--- src/rtl/mem_ctrl.sv ---
// Memory controller: arbitrates instruction fetch and load-store requests onto a byte-wide RAM,
// serialising each access into per-byte cycles and assembling read data little-endian.
module mem_ctrl #(
  parameter int unsigned ADR_W = 32,
  parameter int unsigned DAT_W = 32
) (
  input  logic             clk,
  input  logic             rst,
  input  logic             en,
  input  logic [7:0]       mem_din,
  output logic [7:0]       mem_dout,
  output logic [ADR_W-1:0] mem_a,
  output logic             mem_wr,
  input  logic             io_buffer_full,
  input  logic             if_en_i,
  input  logic [ADR_W-1:0] if_adr_i,
  output logic             if_done_o,
  output logic [DAT_W-1:0] if_dat_o,
  input  logic             lsb_en_i,
  input  logic             lsb_rwen_i,
  input  logic [2:0]       lsb_len_i,
  input  logic [ADR_W-1:0] lsb_adr_i,
  input  logic [DAT_W-1:0] lsb_dat_i,
  output logic             lsb_done_o,
  output logic [DAT_W-1:0] lsb_dat_o,
  input  logic             br_flag_i
);

  localparam int unsigned NB = DAT_W / 8;

  typedef enum logic [2:0] {StIdle, StIfRd, StLsRd, StLsWr, StDone} state_e;

  state_e             state_q, state_d;
  logic [2:0]         cnt_q, cnt_d;
  logic [2:0]         len_q, len_d;
  logic [ADR_W-1:0]   adr_q, adr_d;
  logic [DAT_W-1:0]   dat_q, dat_d;
  logic               grant_lsb_q, grant_lsb_d;
  logic               last_lsb_q, last_lsb_d;
  logic               restart_q, restart_d;
  logic [ADR_W-1:0]   mem_a_q, mem_a_d;
  logic [7:0]         mem_dout_q, mem_dout_d;
  logic               mem_wr_q, mem_wr_d;
  logic               if_done_q, if_done_d;
  logic               lsb_done_q, lsb_done_d;
  logic [DAT_W-1:0]   if_dat_q, if_dat_d;
  logic [DAT_W-1:0]   lsb_dat_q, lsb_dat_d;

  logic [2:0]         lsb_len_n;
  logic [2:0]         nxt_cnt;
  logic [1:0]         cap_idx;
  logic [DAT_W-1:0]   dat_cap;
  logic [ADR_W-1:0]   wr_adr;
  logic [7:0]         wr_byte;
  logic               gnt_if, gnt_lsb;

  assign lsb_len_n = (lsb_len_i == 3'd1) ? 3'd1 : (lsb_len_i == 3'd2) ? 3'd2 : 3'd4;
  assign nxt_cnt   = cnt_q + 3'd1;
  assign cap_idx   = cnt_q[1:0] - 2'd1;
  assign wr_adr    = adr_q + ADR_W'(cnt_q);
  assign wr_byte   = dat_q[{cnt_q[1:0], 3'b000} +: 8];

  // Read data arriving now belongs to the byte whose address went out two edges ago.
  always_comb begin
    dat_cap = dat_q;
    for (int b = 0; b < NB; b++) begin
      if (cap_idx == b[1:0]) dat_cap[8*b +: 8] = mem_din;
    end
  end

  always_comb begin
    state_d     = state_q;
    cnt_d       = cnt_q;
    len_d       = len_q;
    adr_d       = adr_q;
    dat_d       = dat_q;
    grant_lsb_d = grant_lsb_q;
    last_lsb_d  = last_lsb_q;
    restart_d   = restart_q;
    mem_a_d     = mem_a_q;
    mem_dout_d  = mem_dout_q;
    mem_wr_d    = mem_wr_q;
    if_done_d   = if_done_q;
    lsb_done_d  = lsb_done_q;
    if_dat_d    = if_dat_q;
    lsb_dat_d   = lsb_dat_q;
    gnt_lsb     = 1'b0;
    gnt_if      = 1'b0;

    if (en) begin
      if_done_d  = 1'b0;
      lsb_done_d = 1'b0;
      unique case (state_q)
        StIdle: begin
          if (!br_flag_i) begin
            gnt_lsb = lsb_en_i && (!if_en_i || !last_lsb_q);
            gnt_if  = if_en_i && !gnt_lsb;
          end
          if (gnt_if || gnt_lsb) begin
            last_lsb_d  = gnt_lsb;
            grant_lsb_d = gnt_lsb;
            cnt_d       = 3'd0;
            restart_d   = 1'b0;
            if (gnt_if) begin
              adr_d   = if_adr_i;
              len_d   = 3'd4;
              dat_d   = '0;
              mem_a_d = if_adr_i;
              state_d = StIfRd;
            end else begin
              adr_d   = lsb_adr_i;
              len_d   = lsb_len_n;
              mem_a_d = lsb_adr_i;
              if (lsb_rwen_i) begin
                dat_d   = lsb_dat_i;
                state_d = StLsWr;
                if (!(lsb_adr_i[17:16] == 2'b11 && io_buffer_full)) begin
                  mem_wr_d   = 1'b1;
                  mem_dout_d = lsb_dat_i[7:0];
                  cnt_d      = 3'd1;
                end
              end else begin
                dat_d   = '0;
                state_d = StLsRd;
              end
            end
          end
        end
        StIfRd, StLsRd: begin
          if (br_flag_i) begin
            state_d   = StIdle;
            mem_a_d   = '0;
            restart_d = 1'b0;
          end else if (restart_q) begin
            mem_a_d   = adr_q;
            cnt_d     = 3'd0;
            dat_d     = '0;
            restart_d = 1'b0;
          end else begin
            if (nxt_cnt < len_q) mem_a_d = adr_q + ADR_W'(nxt_cnt);
            if (cnt_q != 3'd0) dat_d = dat_cap;
            cnt_d = nxt_cnt;
            if (cnt_q == len_q) begin
              state_d = StDone;
              if (grant_lsb_q) begin
                lsb_done_d = 1'b1;
                lsb_dat_d  = dat_cap;
              end else begin
                if_done_d = 1'b1;
                if_dat_d  = dat_cap;
              end
            end
          end
        end
        StLsWr: begin
          if (cnt_q == len_q) begin
            state_d    = StDone;
            mem_wr_d   = 1'b0;
            lsb_done_d = 1'b1;
          end else if (wr_adr[17:16] == 2'b11 && io_buffer_full) begin
            mem_wr_d = 1'b0;
          end else begin
            mem_a_d    = wr_adr;
            mem_dout_d = wr_byte;
            mem_wr_d   = 1'b1;
            cnt_d      = nxt_cnt;
          end
        end
        StDone: state_d = StIdle;
        default: state_d = StIdle;
      endcase
    end else if (state_q == StIfRd || state_q == StLsRd) begin
      // The RAM pipeline keeps running while frozen, so in-flight bytes are stale on resume.
      restart_d = 1'b1;
    end
  end

  always_ff @(posedge clk) begin
    if (rst) begin
      state_q     <= StIdle;
      cnt_q       <= 3'd0;
      len_q       <= 3'd0;
      adr_q       <= '0;
      dat_q       <= '0;
      grant_lsb_q <= 1'b0;
      last_lsb_q  <= 1'b0;
      restart_q   <= 1'b0;
      mem_a_q     <= '0;
      mem_dout_q  <= 8'd0;
      mem_wr_q    <= 1'b0;
      if_done_q   <= 1'b0;
      lsb_done_q  <= 1'b0;
      if_dat_q    <= '0;
      lsb_dat_q   <= '0;
    end else begin
      state_q     <= state_d;
      cnt_q       <= cnt_d;
      len_q       <= len_d;
      adr_q       <= adr_d;
      dat_q       <= dat_d;
      grant_lsb_q <= grant_lsb_d;
      last_lsb_q  <= last_lsb_d;
      restart_q   <= restart_d;
      mem_a_q     <= mem_a_d;
      mem_dout_q  <= mem_dout_d;
      mem_wr_q    <= mem_wr_d;
      if_done_q   <= if_done_d;
      lsb_done_q  <= lsb_done_d;
      if_dat_q    <= if_dat_d;
      lsb_dat_q   <= lsb_dat_d;
    end
  end

  assign mem_a      = mem_a_q;
  assign mem_dout   = mem_dout_q;
  assign mem_wr     = mem_wr_q & en;
  assign if_done_o  = if_done_q & en;
  assign lsb_done_o = lsb_done_q & en;
  assign if_dat_o   = if_dat_q;
  assign lsb_dat_o  = lsb_dat_q;

endmodule

--- config.mk ---
export PLATFORM = ihp-sg13g2
export DESIGN_NAME = mem_ctrl
export DESIGN_NICKNAME = d
export VERILOG_FILES = /design/src/rtl/mem_ctrl.sv
export SDC_FILE = /design/constraint.sdc
export NUM_CORES = 1
export LEC_CHECK = 0
export ABC_AREA = 0
export BUFFER_PORTS_ARGS = -buffer_cell sg13g2_buf_2
export CAP_MARGIN = 15
export CORE_MARGIN = 20
export CORE_UTILIZATION = 48
export CTS_CLUSTER_DIAMETER = 50
export CTS_CLUSTER_SIZE = 8
export DETAILED_ROUTE_END_ITERATION = 10
export PLACE_DENSITY_LB_ADDON = 0.05
export SYNTH_ARGS = -nofsm -noshare
export SYNTH_HDL_FRONTEND = slang
export SYNTH_SLANG_ARGS = --single-unit
--- constraint.sdc ---
create_clock -name clk -period 3.45 [get_ports clk]
set_clock_uncertainty 0.15 [all_clocks]
set_input_delay 0.69 -clock clk [delete_from_list [all_inputs] [get_ports clk]]
set_output_delay 0.69 -clock clk [all_outputs]
set_load 0.05 [all_outputs]
Word-level counts from Yosys, hierarchy flattened
Cells that the tools add are included.
Storage, ports and cells
  bits in registers: 182
  latch bits: 0
  memory bits (writable): 0
  ROM bits: 0
  bits of input ports: 115
  memories: 0
Operators by class
  add/subtract/negate cells: 4
  multiply operators: 0
  div/mod/pow operators: 0
  order comparisons: 1
  equal/unequal tests: 23
  shifts and indexed selects: 1
  multiplexer cells: 73
  bitwise operators: 6
  reductions and logical operators: 28
Operators by type and width (count)
  32-bit two-way mux: 13
  32-bit one-hot mux with 3 select lines: 1
  8-bit two-way mux: 10
  32-bit by 3-bit adder with 32-bit output: 2
  32-bit one-hot mux with 2 select lines: 1
  3-bit two-way mux: 12
  32-bit by 6-bit variable part select with 8-bit output: 1
  6-bit AND reduction: 5
  1-bit two-way mux: 29
  3-bit one-hot mux with 3 select lines: 2
  8-bit one-hot mux with 2 select lines: 1
  2-bit != test, second input constant: 7
  3-bit by 2-bit == test with 1-bit output, second input constant: 3
  3-bit != test, second input constant: 3
  3-bit AND reduction: 3
  2-bit == test, second input constant: 4
  8-bit AND reduction: 1
  3-bit by 1-bit == test with 1-bit output, second input constant: 2
  1-bit one-hot mux with 2 select lines: 3
  2-bit nonzero test: 3
  3-bit nonzero test: 2
  5-bit AND reduction: 1
  1-bit logical AND: 4
  4-bit != test, second input constant: 1
  14 further kinds: 22

Logic depth before layout (Yosys ltp)
Gate-level depths: netlist of run 1.
  depth in word-level cells: 12
  depth in mapped cells: 12
  mapped depth without buffers: 7

Worst setup path after synthesis of run 1
OpenSTA, ideal clock, no wires.
  kind: input port to flip-flop
  start point: input br_flag_i
  end point: register mem_a_q[21], in the netlist mem_a[21]
  library setup time: 122 ps
  arrival: 1836 ps
  required time: 3178 ps
  slack: 1343 ps
  cell stages on the path: 9
  buffers on the path: 3
  cells stage by stage: buf_1 > nor2b_1 > and2_1 > buf_2 > buf_1 > mux2_1 > a221oi_1 > a21oi_1 > mux2_1
On the way
  word-level cells in the longest chain between the ends: 6
RTL lines
  from (decl): RTL line 26  | input logic br_flag_i
  1-bit two-way mux: RTL line 95  | if (!br_flag_i) begin
  1-bit two-way mux: RTL line 93  | unique case (state_q)
  1-bit two-way mux: RTL line 90  | if (en) begin
  32-bit two-way mux / 1-bit logical OR (equally long branches): RTL line 104, 99
  32-bit two-way mux / 2-bit != test (equally long branches)
  32-bit one-hot mux with 3 select lines / 6-bit AND reduction (equally long branches)
  to (signal assigned): RTL line 204  | mem_a_q <= mem_a_d;
  to (decl): RTL line 41  | logic [ADR_W-1:0] mem_a_q, mem_a_d;
Parallel ways exist; a longest one is shown, timed or not. The select of a mux whose other input is x is not followed.
A chain may end at the register's enable or synchronous reset.

Worst setup path in the final report of run 1
  start point: register adr_q[5]
  end point: register mem_a_q[20], in the netlist mem_a[20]
On the way
  word-level cells in the longest chain between the ends: 5
RTL lines
  from (decl): RTL line 36  | logic [ADR_W-1:0] adr_q, adr_d;
  from (signal assigned): RTL line 199  | adr_q <= adr_d;
  32-bit by 3-bit adder with 32-bit output (on tied branches): RTL line 60, 140
  2-bit == test / 32-bit two-way mux (equally long branches): RTL line 160, 140
  1-bit logical AND / 32-bit two-way mux (equally long branches): RTL line 160, 134
  2-bit != test (no source line) / 32-bit two-way mux (equally long branches)
  6-bit AND reduction (no source line) / 32-bit one-hot mux with 3 select lines (equally long branches)
Parallel ways exist; a longest one is shown, timed or not. The select of a mux whose other input is x is not followed.

==> flow_summary.toml, run 1 <==
[finish]
multi_input_area_sq_mm = 0.0105
seqCellArea_sq_mm = 0.00892
syn_to_final_growth_pct = 21.7
num_antenna_cells = 0
fin_util_pct = 60.0
fin_nets = 1957
drive_gt1_share_pct = 15.1
postLayoutCellArea_sq_mm = 0.0256
fill_cells = 2370

[clock_network]
cts_made_buffers = 49
cts_setup_buffers = 0
cts_root_buf = "buf_8"
post_cts_resized = 0
clockBufferDepth = 3
hold_buffers = 0
htreeDepth = 5
clk_pin_slew_ns = 0.03
cts_tree = "built"
clk_latency_ns = 0.37
clkSinkCount = 182

[timing]
hold_ws_ns = 0.140
tightestPinTransition_ns = 0.578
fin_tns_setup_ns = 0
period_share_pct = 73.8
slew_headroom_pct = 77.0
finalSetupViolCount = 0
slew_violations = 0
setup_slack_ns = 0.905
rsz0062_at_grt = "no"
max_freq_mhz = 393
hold_viol = 0
drv_fanout = 1
post-route-min-period_ns = 2.54

[setup_path]
cp_max_fo = 8
reg2reg_to = "mem_a[20]"
worst_setup_path_end_kind = "register"
startpoint_type = "register"
path_class = "register to register"
r2r-start = "adr_q[5]"
cp.required_ns = 3.52
worstPathArrival_ns = 2.62
reg2reg_slack_ns = 0.91
ff2ff_path_depth = 7

[logic_synthesis]
synthTopCellsByArea = "dfrbpq_1 (42%), nor2_1 (8.0%), nor3_1 (6.8%)"
avgSynthCellArea_sq_um = 15.0
synth_cells = 1402
synth_commonest_cells = "nor2_1 (233), dfrbpq_1 (182), nor3_1 (158), buf_1 (105)"
synth.most_common_cell = "nor2_1"
synth-seq-cells = 182
synthDominantCellAreaShare_pct = 42.4
syn_area_sq_mm = 0.0210
synth_ff_type = "dfrbpq_1"
yosysSeqAreaShare_pct = 42.4
yosysWarnings = 1
yosys.area.top_type = "dfrbpq_1"
synth_cell_types = 35

[status]
status = "finished with violations"
violations = "max-fanout violations"

[routing]
final_antenna_net_count = 0
viasPerCell = 6.22
postRouteWirelength_mm = 56.0
wl_metal4_mm = 2.64
dr_wl_metal3_mm = 26.0
drc_errors = 0
vias = 11500
dr.pass1.iters = 5
dr.first_iter.drc_count = 695
top_layer_used = "Metal5"
wirelength_metal2_mm = 27.3
avgRoutedWirePerCell_microns = 30.2

[placement]
postPlaceCellArea_sq_mm = 0.0240
hpwlAfterDp_mm = 45.5
port_buffers = 221
dpl_worst_slack_ns = 0.858
globalplace.congestion = 0.542

[floorplanning]
nWellTaps = 0
die_w_microns = 249
die_h_microns = 249
rows = 54
io_pins = 222
die_area_sq_mm = 0.0621
start_util_pct = 49.3
fp.coreArea_sq_mm = 0.0426

[power_and_ir_drop]
power_density_mw_per_mm2 = 239
combPwrFrac_pct = 14.4
clkPwrFrac_pct = 34.3
sw_frac_of_total_pct = 22.2
peakVddDrop_uv = 4280
p_sw_uw = 1350
seqPwrFrac_pct = 51.3
p_int_uw = 4750
leakage_uw = 1.18

[grt]
gr-total-overflow = 0
grt_util_all_layers_pct = 11.7
grt_pass1_wl_mm = 83.8
grt_max_degree = 17
grt_pass1_vias = 11600
grt_antenna_before_repair = 0

[job]
maxCapViolCount = 0

[worst_hold_path]
holdPathStages = 2
worstHoldStart = "mem_a[2]"
min_to = "mem_a[2]"
hp-class = "register to register"
## critical path, stage by stage (launching register included)
cell and delay [ns]:
dfrbpq_1 0.27, nand4_1 0.37, nor2_1 0.29, nand4_1 0.54, mux2_1 0.24, o21ai_1 0.16, nand4_1 0.23, o21ai_1 0.15
## area by class of cell
cell class                 instances  share of cell area, %
clock buffer                      49                   5.88
multi-input combinational       1024                   41.1
timing repair buffer             370                   12.1
clock inverter                    10                  0.213
sequential                       182                   34.9
inverter                          33                  0.703
tie                              182                   5.17
## how the worst max path moves through the flow
stage | from | end | slack [ns]
6_report | adr_q[5] | mem_a[20] | 0.91
5_1_grt | adr_q[5] | mem_a[31] | 0.75
4_1_cts | adr_q[5] | mem_a[31] | 0.97
3_5_place_dp | if_en_i | mem_a[12] | 0.86
3_3_place_gp | if_en_i | mem_a[12] | 0.91
2_1_floorplan | br_flag_i | mem_a[21] | 1.34
## metrics by stage
stage / instances / total power, uW
6_report: 1850 / 6100
5_1_grt: 1850 / 6300
4_1_cts: 1850 / 6110
3_5_place_dp: 1791 / 4030
3_3_place_gp: 1791 / 4020
2_1_floorplan: 1583 / 3740
## sequential cells by signal (all words and copies together) (netlist names)
register and cells:
cnt_q 3, restart_q 1, adr_q 32, mem_dout 8
if_done_q 1, if_dat_o 32, lsb_dat_o 32, state_q 3
last_lsb_q 1, lsb_done_q 1, dat_q 32, mem_a 32
mem_wr_q 1, len_q 3
## layout by cell type, fill, tap and decap left out, types with 16 or more instances in the layout
cell type  Yosys  routed
a21oi_1       58      58
a221oi_1      64      64
a22oi_1       16      16
and2_1        36      36
buf_1        105     146
buf_16         0      16
buf_2         41     224
buf_8          5      33
dfrbpq_1     182     182
inv_1         33      43
mux2_1        72      72
nand2_1       60      60
nand2b_1      16      16
nand3_1       38      38
nand4_1       31      31
nor2_1       233     233
nor2b_1       58      58
nor3_1       158     158
nor4_1        20      20
o21ai_1       72      72
tiehi          1     182
xnor2_1       16      16
## cells by family (layout without fill, tap and decap cells)
family,after synthesis,after routing,share of synthesized area (%)
and+or+nand+nor,699,699,29.1
other,1,182,0.0345
AOI/OAI and AO/OA,221,221,11.5
DFF,182,182,42.4
buffers and inverters,195,462,7.57
xor gates and xnor gates,24,24,1.66
muxes,80,80,7.67
## layer usage
metal	global-route usage [%]	up-vias
Metal2	28.0	5344
Metal1	-	5757
Metal3	19.4	409
Metal5	0	-
Metal4	0.466	6
## power by group through the flow
stage | registers, uW | logic, uW | clock network, uW
global placement | 3150 | 865 | 0
detailed placement | 3160 | 869 | 0
CTS | 3130 | 872 | 2110
global route | 3140 | 957 | 2200
finish | 3130 | 880 | 2090
floorplan | 3220 | 517 | 0
Power figures use the tool's default switching activity.
==> run 2, diff against run 1 <==
--- a/config.mk
+++ b/config.mk
@@ -5,7 +5,7 @@
 export SDC_FILE = /design/constraint.sdc
 export NUM_CORES = 1
 export LEC_CHECK = 0
-export ABC_AREA = 0
+export ABC_AREA = 1
 export BUFFER_PORTS_ARGS = -buffer_cell sg13g2_buf_2
 export CAP_MARGIN = 15
 export CORE_MARGIN = 20
==> constraint.sdc (replaced) <==
create_clock -name clk -period 2.3 [get_ports clk]
set_clock_uncertainty 0.15 [all_clocks]
set_input_delay 0.46 -clock clk [delete_from_list [all_inputs] [get_ports clk]]
set_output_delay 0.46 -clock clk [all_outputs]
set_load 0.05 [all_outputs]
==> run 2 against run 1 <==
  * The flow still finishes with violations (max-fanout violations)
  * Highest routed layer unchanged
  * First-iteration DRC count is 20% lower
  * Sequential share of layout area decreased by 0.52 points
  * Worst setup slack worse by 0.75 ns
  * Sequential cell count unchanged
  * Clock-buffer cell count unchanged
==> flow_summary.toml, run 2 <==
[timing]
post-route-min-period_ns = 2.15
fin_tns_setup_ns = 0
max_freq_mhz = 465
drv_fanout = 1
rsz0062_at_grt = "no"
finalSetupViolCount = 0
hold_viol = 0
tightestPinTransition_ns = 0.366
slew_violations = 0
slew_headroom_pct = 85.4
period_share_pct = 93.4

[routing]
dr_wl_metal3_mm = 27.3
postRouteWirelength_mm = 54.7
vias = 11500
avgRoutedWirePerCell_microns = 27.0
viasPerCell = 5.67
drc_errors = 0
top_layer_used = "Metal5"
wirelength_metal2_mm = 25.3
wl_metal4_mm = 1.95
dr.first_iter.drc_count = 557
final_antenna_net_count = 0
dr.pass1.iters = 5

[finish]
final_cells = 2028
fin_nets = 2135
final_cell_mix = "buf_2 (240), inv_1 (193), a21oi_1 (193)"
drive_gt1_share_pct = 20.8
syn_to_final_growth_pct = 23.6
num_antenna_cells = 0
mostFrequentLayoutCell = "buf_2"

[logic_synthesis]
synth.most_common_cell = "a21oi_1"
syn_area_sq_mm = 0.0210
yosysSeqAreaShare_pct = 42.5
synth-seq-cells = 182
yosysWarnings = 1
yosys.area.top_type = "dfrbpq_1"
synth_commonest_cells = "a21oi_1 (193), inv_1 (183), dfrbpq_1 (182), o21ai_1 (175), nand2_1 (138)"
synth_cell_types = 34
synthDominantCellAreaShare_pct = 42.5
synth_ff_type = "dfrbpq_1"
synth_cells = 1509
synthTopCellsByArea = "dfrbpq_1 (42%), a21oi_1 (8.3%), o21ai_1 (7.6%)"
avgSynthCellArea_sq_um = 13.9

[power_and_ir_drop]
combPwrFrac_pct = 18.2
power_density_mw_per_mm2 = 375
leakage_uw = 1.17
p_int_uw = 7360
clkPwrFrac_pct = 32.5
seqPwrFrac_pct = 49.4
p_sw_uw = 2380
peakVddDrop_uv = 17300
sw_frac_of_total_pct = 24.4

[clock_network]
cts_setup_buffers = 0
hold_buffers = 0
clk_latency_ns = 0.38
clk_pin_slew_ns = 0.03
cts_made_buffers = 49
cts_tree = "built"
clkSinkCount = 182
cts_root_buf = "buf_8"
htreeDepth = 5
clockBufferDepth = 3

[setup_path]
path_class = "register to register"
startpoint_type = "register"
cp_max_fo = 8
worst_setup_path_end_kind = "register"
cp.required_ns = 2.41
worstPathArrival_ns = 2.26

[placement]
placed_cells = 1969
port_buffers = 221
globalplace.congestion = 0.546
hpwlAfterDp_mm = 44.8

[floorplanning]
die_h_microns = 249
die_w_microns = 249
start_util_pct = 49.3
die_area_sq_mm = 0.0621
nWellTaps = 0
io_pins = 222
fp.coreArea_sq_mm = 0.0426
rows = 54

[grt]
grt_util_all_layers_pct = 11.6
grt_pass1_wl_mm = 82.2
gr-total-overflow = 0
grt_pass1_vias = 11800
grt_antenna_before_repair = 0
grt_max_degree = 17

[worst_hold_path]
hp-class = "primary input to register"

[status]
status = "finished with violations"
violations = "max-fanout violations"

[job]
maxCapViolCount = 0
-- run 2: through the flow --
stage                     worst slack [ns]  hold slack [ns]  total power, uW  area [sq um]  util, %
after detailed placement            0.0424            0.127             6580         24400     57.2
after global routing               0.00360           0.0991            10100         26000     60.9
after CTS                          0.00317           0.0943             9740         25900     60.9
final                                0.152            0.116             9740         26000     60.9
after floorplan                      0.496            0.134             6090         22300        -
after global placement               0.184            0.126             6560         24400     57.2
-- run 2: area by class of cell --
type / instances / area [sq um]
clock inverter: 10 / 54.4
multi-input combinational: 1035 / 9830
sequential: 182 / 8920
fill: 2388 / 16700
tie: 182 / 1320
timing repair buffer: 382 / 3290
clock buffer: 49 / 1500
inverter: 188 / 1040
-- run 2: routing by layer --
| metal | track usage, % | vias to the layer above |
|---|---|---|
| Metal2 | 25.4 | 5185 |
| Metal4 | 0.254 | 10 |
| Metal5 | 0 | - |
| Metal3 | 20.9 | 316 |
| Metal1 | - | 5979 |
-- run 2: kinds of logic (layout without fill, tap and decap cells) --
| logic type | Yosys count | count (layout) | share of synthesized area, % |
|---|---|---|---|
| simple gates | 539 | 539 | 22.7 |
| buf+inv | 291 | 629 | 10.7 |
| mux | 22 | 22 | 1.90 |
| flops | 182 | 182 | 42.5 |
| other cells | 1 | 182 | 0.0346 |
| xor+xnor | 20 | 20 | 1.38 |
| compound gates | 454 | 454 | 20.7 |
-- run 2: worst max-delay path: stages, from the launching register on --
cell,delay (ns)
dfrbpq_2,0.23
nand2_2,0.10
o21ai_1,0.17
nand2_2,0.07
nand2_2,0.06
nand2_2,0.12
nor2_2,0.09
nand2_2,0.06
xnor2_1,0.15
nor2b_2,0.06
nand2_2,0.07
nand3_1,0.10
nor2b_2,0.08
buf_8,0.10
buf_4,0.10
buf_2,0.15
nand2_2,0.07
nor2b_2,0.09
-- run 2: worst paths after layout --
kind | from | end | slack [ns] | depth (start not counted)
min reg2reg | if_dat_o[9] | if_dat_o[9] | 0.14 | 2
max | cnt_q[0] | mem_a[23] | 0.15 | 17
max reg2reg | cnt_q[0] | mem_a[23] | 0.15 | 17
min | rst | lsb_done_q | 0.12 | 2
-- run 2: power by group through the flow --
stage,Clock (uW),Sequential [uW],Combinational [uW]
final,3160,4810,1770
after global routing,3310,4830,1940
after CTS,3180,4810,1750
after detailed placement,0,4840,1740
after global placement,0,4840,1720
after floorplan,0,4970,1120
-- run 2: timing repair --
| action | 4_1_cts | 5_1_grt |
|---|---|---|
| endpoints found under the setup margin | 0 | 10 |
| endpoints found under the hold margin | 0 | 0 |
| gates resized for setup | 0 | 3 |
==> run 3, diff against run 2 <==
--- a/config.mk
+++ b/config.mk
@@ -6,8 +6,9 @@
 export NUM_CORES = 1
 export LEC_CHECK = 0
 export ABC_AREA = 1
-export BUFFER_PORTS_ARGS = -buffer_cell sg13g2_buf_2
+export BUFFER_PORTS_ARGS = -buffer_cell sg13g2_buf_4
 export CAP_MARGIN = 15
+export CORE_ASPECT_RATIO = 1.4
 export CORE_MARGIN = 20
 export CORE_UTILIZATION = 48
 export CTS_CLUSTER_DIAMETER = 50
==> run 3 against run 2 <==
  * The run still ends with max-fanout violations unresolved
  * Die area increased by 0.38%
  * Clock power decreased by 2%
  * Global-route usage increased by 0.11 points
  * Via count increased by 3.7%
  * Sequential cell count unchanged
  * Wire length increased by 0.80%
  * Fmax increased by 1.7%
  * First-iteration DRC count increased by 51%
  * Non-clock buffer count increased by 14
  * Critical endpoint is now mem_a[27]
==> flow_summary.toml, run 3 (synthesis results as in run 2) <==
[finish]
seqCellArea_sq_mm = 0.00892
postLayoutCellArea_sq_mm = 0.0273
multi_input_area_sq_mm = 0.00983
final_cell_mix = "buf_4 (225), inv_1 (193), a21oi_1 (193)"
num_antenna_cells = 0
final_cells = 2042
mostFrequentLayoutCell = "buf_4"
fin_nets = 2149
fill_cells = 2323
drive_gt1_share_pct = 20.5
syn_to_final_growth_pct = 29.9

[floorplanning]
io_pins = 222
nWellTaps = 0
die_area_sq_mm = 0.0623
die_w_microns = 217
fp.coreArea_sq_mm = 0.0426
rows = 64
die_h_microns = 287
start_util_pct = 49.3

[routing]
avgRoutedWirePerCell_microns = 27.0
dr.pass1.iters = 5
viasPerCell = 5.84
postRouteWirelength_mm = 55.1
wirelength_metal2_mm = 28.6
vias = 11900
dr_wl_metal3_mm = 21.3
final_antenna_net_count = 0
wl_metal4_mm = 5.16
drc_errors = 0
dr.first_iter.drc_count = 843
top_layer_used = "Metal5"

[timing]
tightestPinTransition_ns = 0.412
hold_ws_ns = 0.0910
max_freq_mhz = 474
drv_fanout = 1
finalSetupViolCount = 0
post-route-min-period_ns = 2.11
rsz0062_at_grt = "no"
period_share_pct = 91.8
slew_violations = 0
fin_tns_setup_ns = 0
slew_headroom_pct = 83.6
hold_viol = 0

[placement]
postPlaceCellArea_sq_mm = 0.0257
port_buffers = 221
globalplace.congestion = 0.574
hpwlAfterDp_mm = 46.1
placed_cells = 1983

[power_and_ir_drop]
power_density_mw_per_mm2 = 360
peakVddDrop_uv = 7710
leakage_uw = 1.12
p_total_uw = 9830

[setup_path]
startpoint_type = "register"
worst_setup_path_end_kind = "register"
path_class = "register to register"
r2r-start = "adr_q[17]"
cp.required_ns = 2.41
worstPathArrival_ns = 2.22
cp-startpoint = "adr_q[17]"
cp_max_fo = 5
reg2reg_slack_ns = 0.19

[grt]
grt_pass1_wl_mm = 81.7
gr-total-overflow = 0
grt_pass1_vias = 11300
grt_antenna_before_repair = 0
grt_max_degree = 17
grt_util_all_layers_pct = 11.7

[status]
status = "finished with violations"
violations = "max-fanout violations"

[clock_network]
cts_setup_buffers = 0
clockBufferDepth = 3
cts_made_buffers = 49
clk_latency_ns = 0.38
hold_buffers = 0
cts_root_buf = "buf_8"
cts_tree = "built"
htreeDepth = 5
clk_pin_slew_ns = 0.03
clkSinkCount = 182

[worst_hold_path]
hp-class = "primary input to register"
worstHoldStart = "rst"

[job]
maxCapViolCount = 0
[run 3: changes by cell type in the layout (fill, tap and decap cells not counted), sizes merged]
| cell | before | now |
|---|---|---|
| buf | 431 | 445 |
[run 3: worst paths after layout]
check | end | cells after the start
setup reg to reg | mem_a[27] | 12
hold / removal | if_done_q | 2
hold reg to reg | lsb_dat_o[18] | 2
setup / recovery | mem_a[27] | 12
[run 3: metrics by stage]
stage	utilization (%)	worst slack, ns
5_1_grt	64.0	0.0114
3_3_place_gp	60.3	0.142
6_report	64.0	0.188
3_5_place_dp	60.3	0.170
2_1_floorplan	-	0.496
4_1_cts	64.0	0.160
[run 3: worst max-delay path, cell delays in order, from the launching register on]
cell	delay, ns
dfrbpq_1	0.24
inv_1	0.14
nor2_2	0.14
inv_1	0.07
nor3_1	0.23
inv_1	0.12
nor2_1	0.15
nand2_1	0.21
nor4_1	0.15
nor3_1	0.08
nor3_2	0.17
nand2_2	0.08
nor2b_2	0.08
[run 3: cell type report]
cell class                 instances  area share, %
clock buffer                      49           5.52
clock inverter                    10          0.200
inverter                         188           3.83
multi-input combinational       1035           36.0
sequential                       182           32.7
tie                              182           4.84
timing repair buffer             396           16.9
[run 3: repair_timing]
action | 4_1_cts | 5_1_grt
hold endpoints to repair | 0 | 0
gates resized for setup | 0 | 1
endpoints found under the setup margin | 0 | 1
[run 3: report_power, final]
| part | internal (uW) | total (uW) | switching, uW |
|---|---|---|---|
| clock network | 2080 | 3110 | 1030 |
| logic | 730 | 1900 | 1170 |
| registers | 4660 | 4820 | 160 |
| total | 7470 | 9830 | 2360 |
[run 3: routing by layer]
metal / GRT usage (%) / vias to the layer above
Metal2: 31.6 / 5346
Metal3: 15.8 / 545
Metal4: 1.44 / 4
Metal5: 0 / -
Metal1: - / 6022
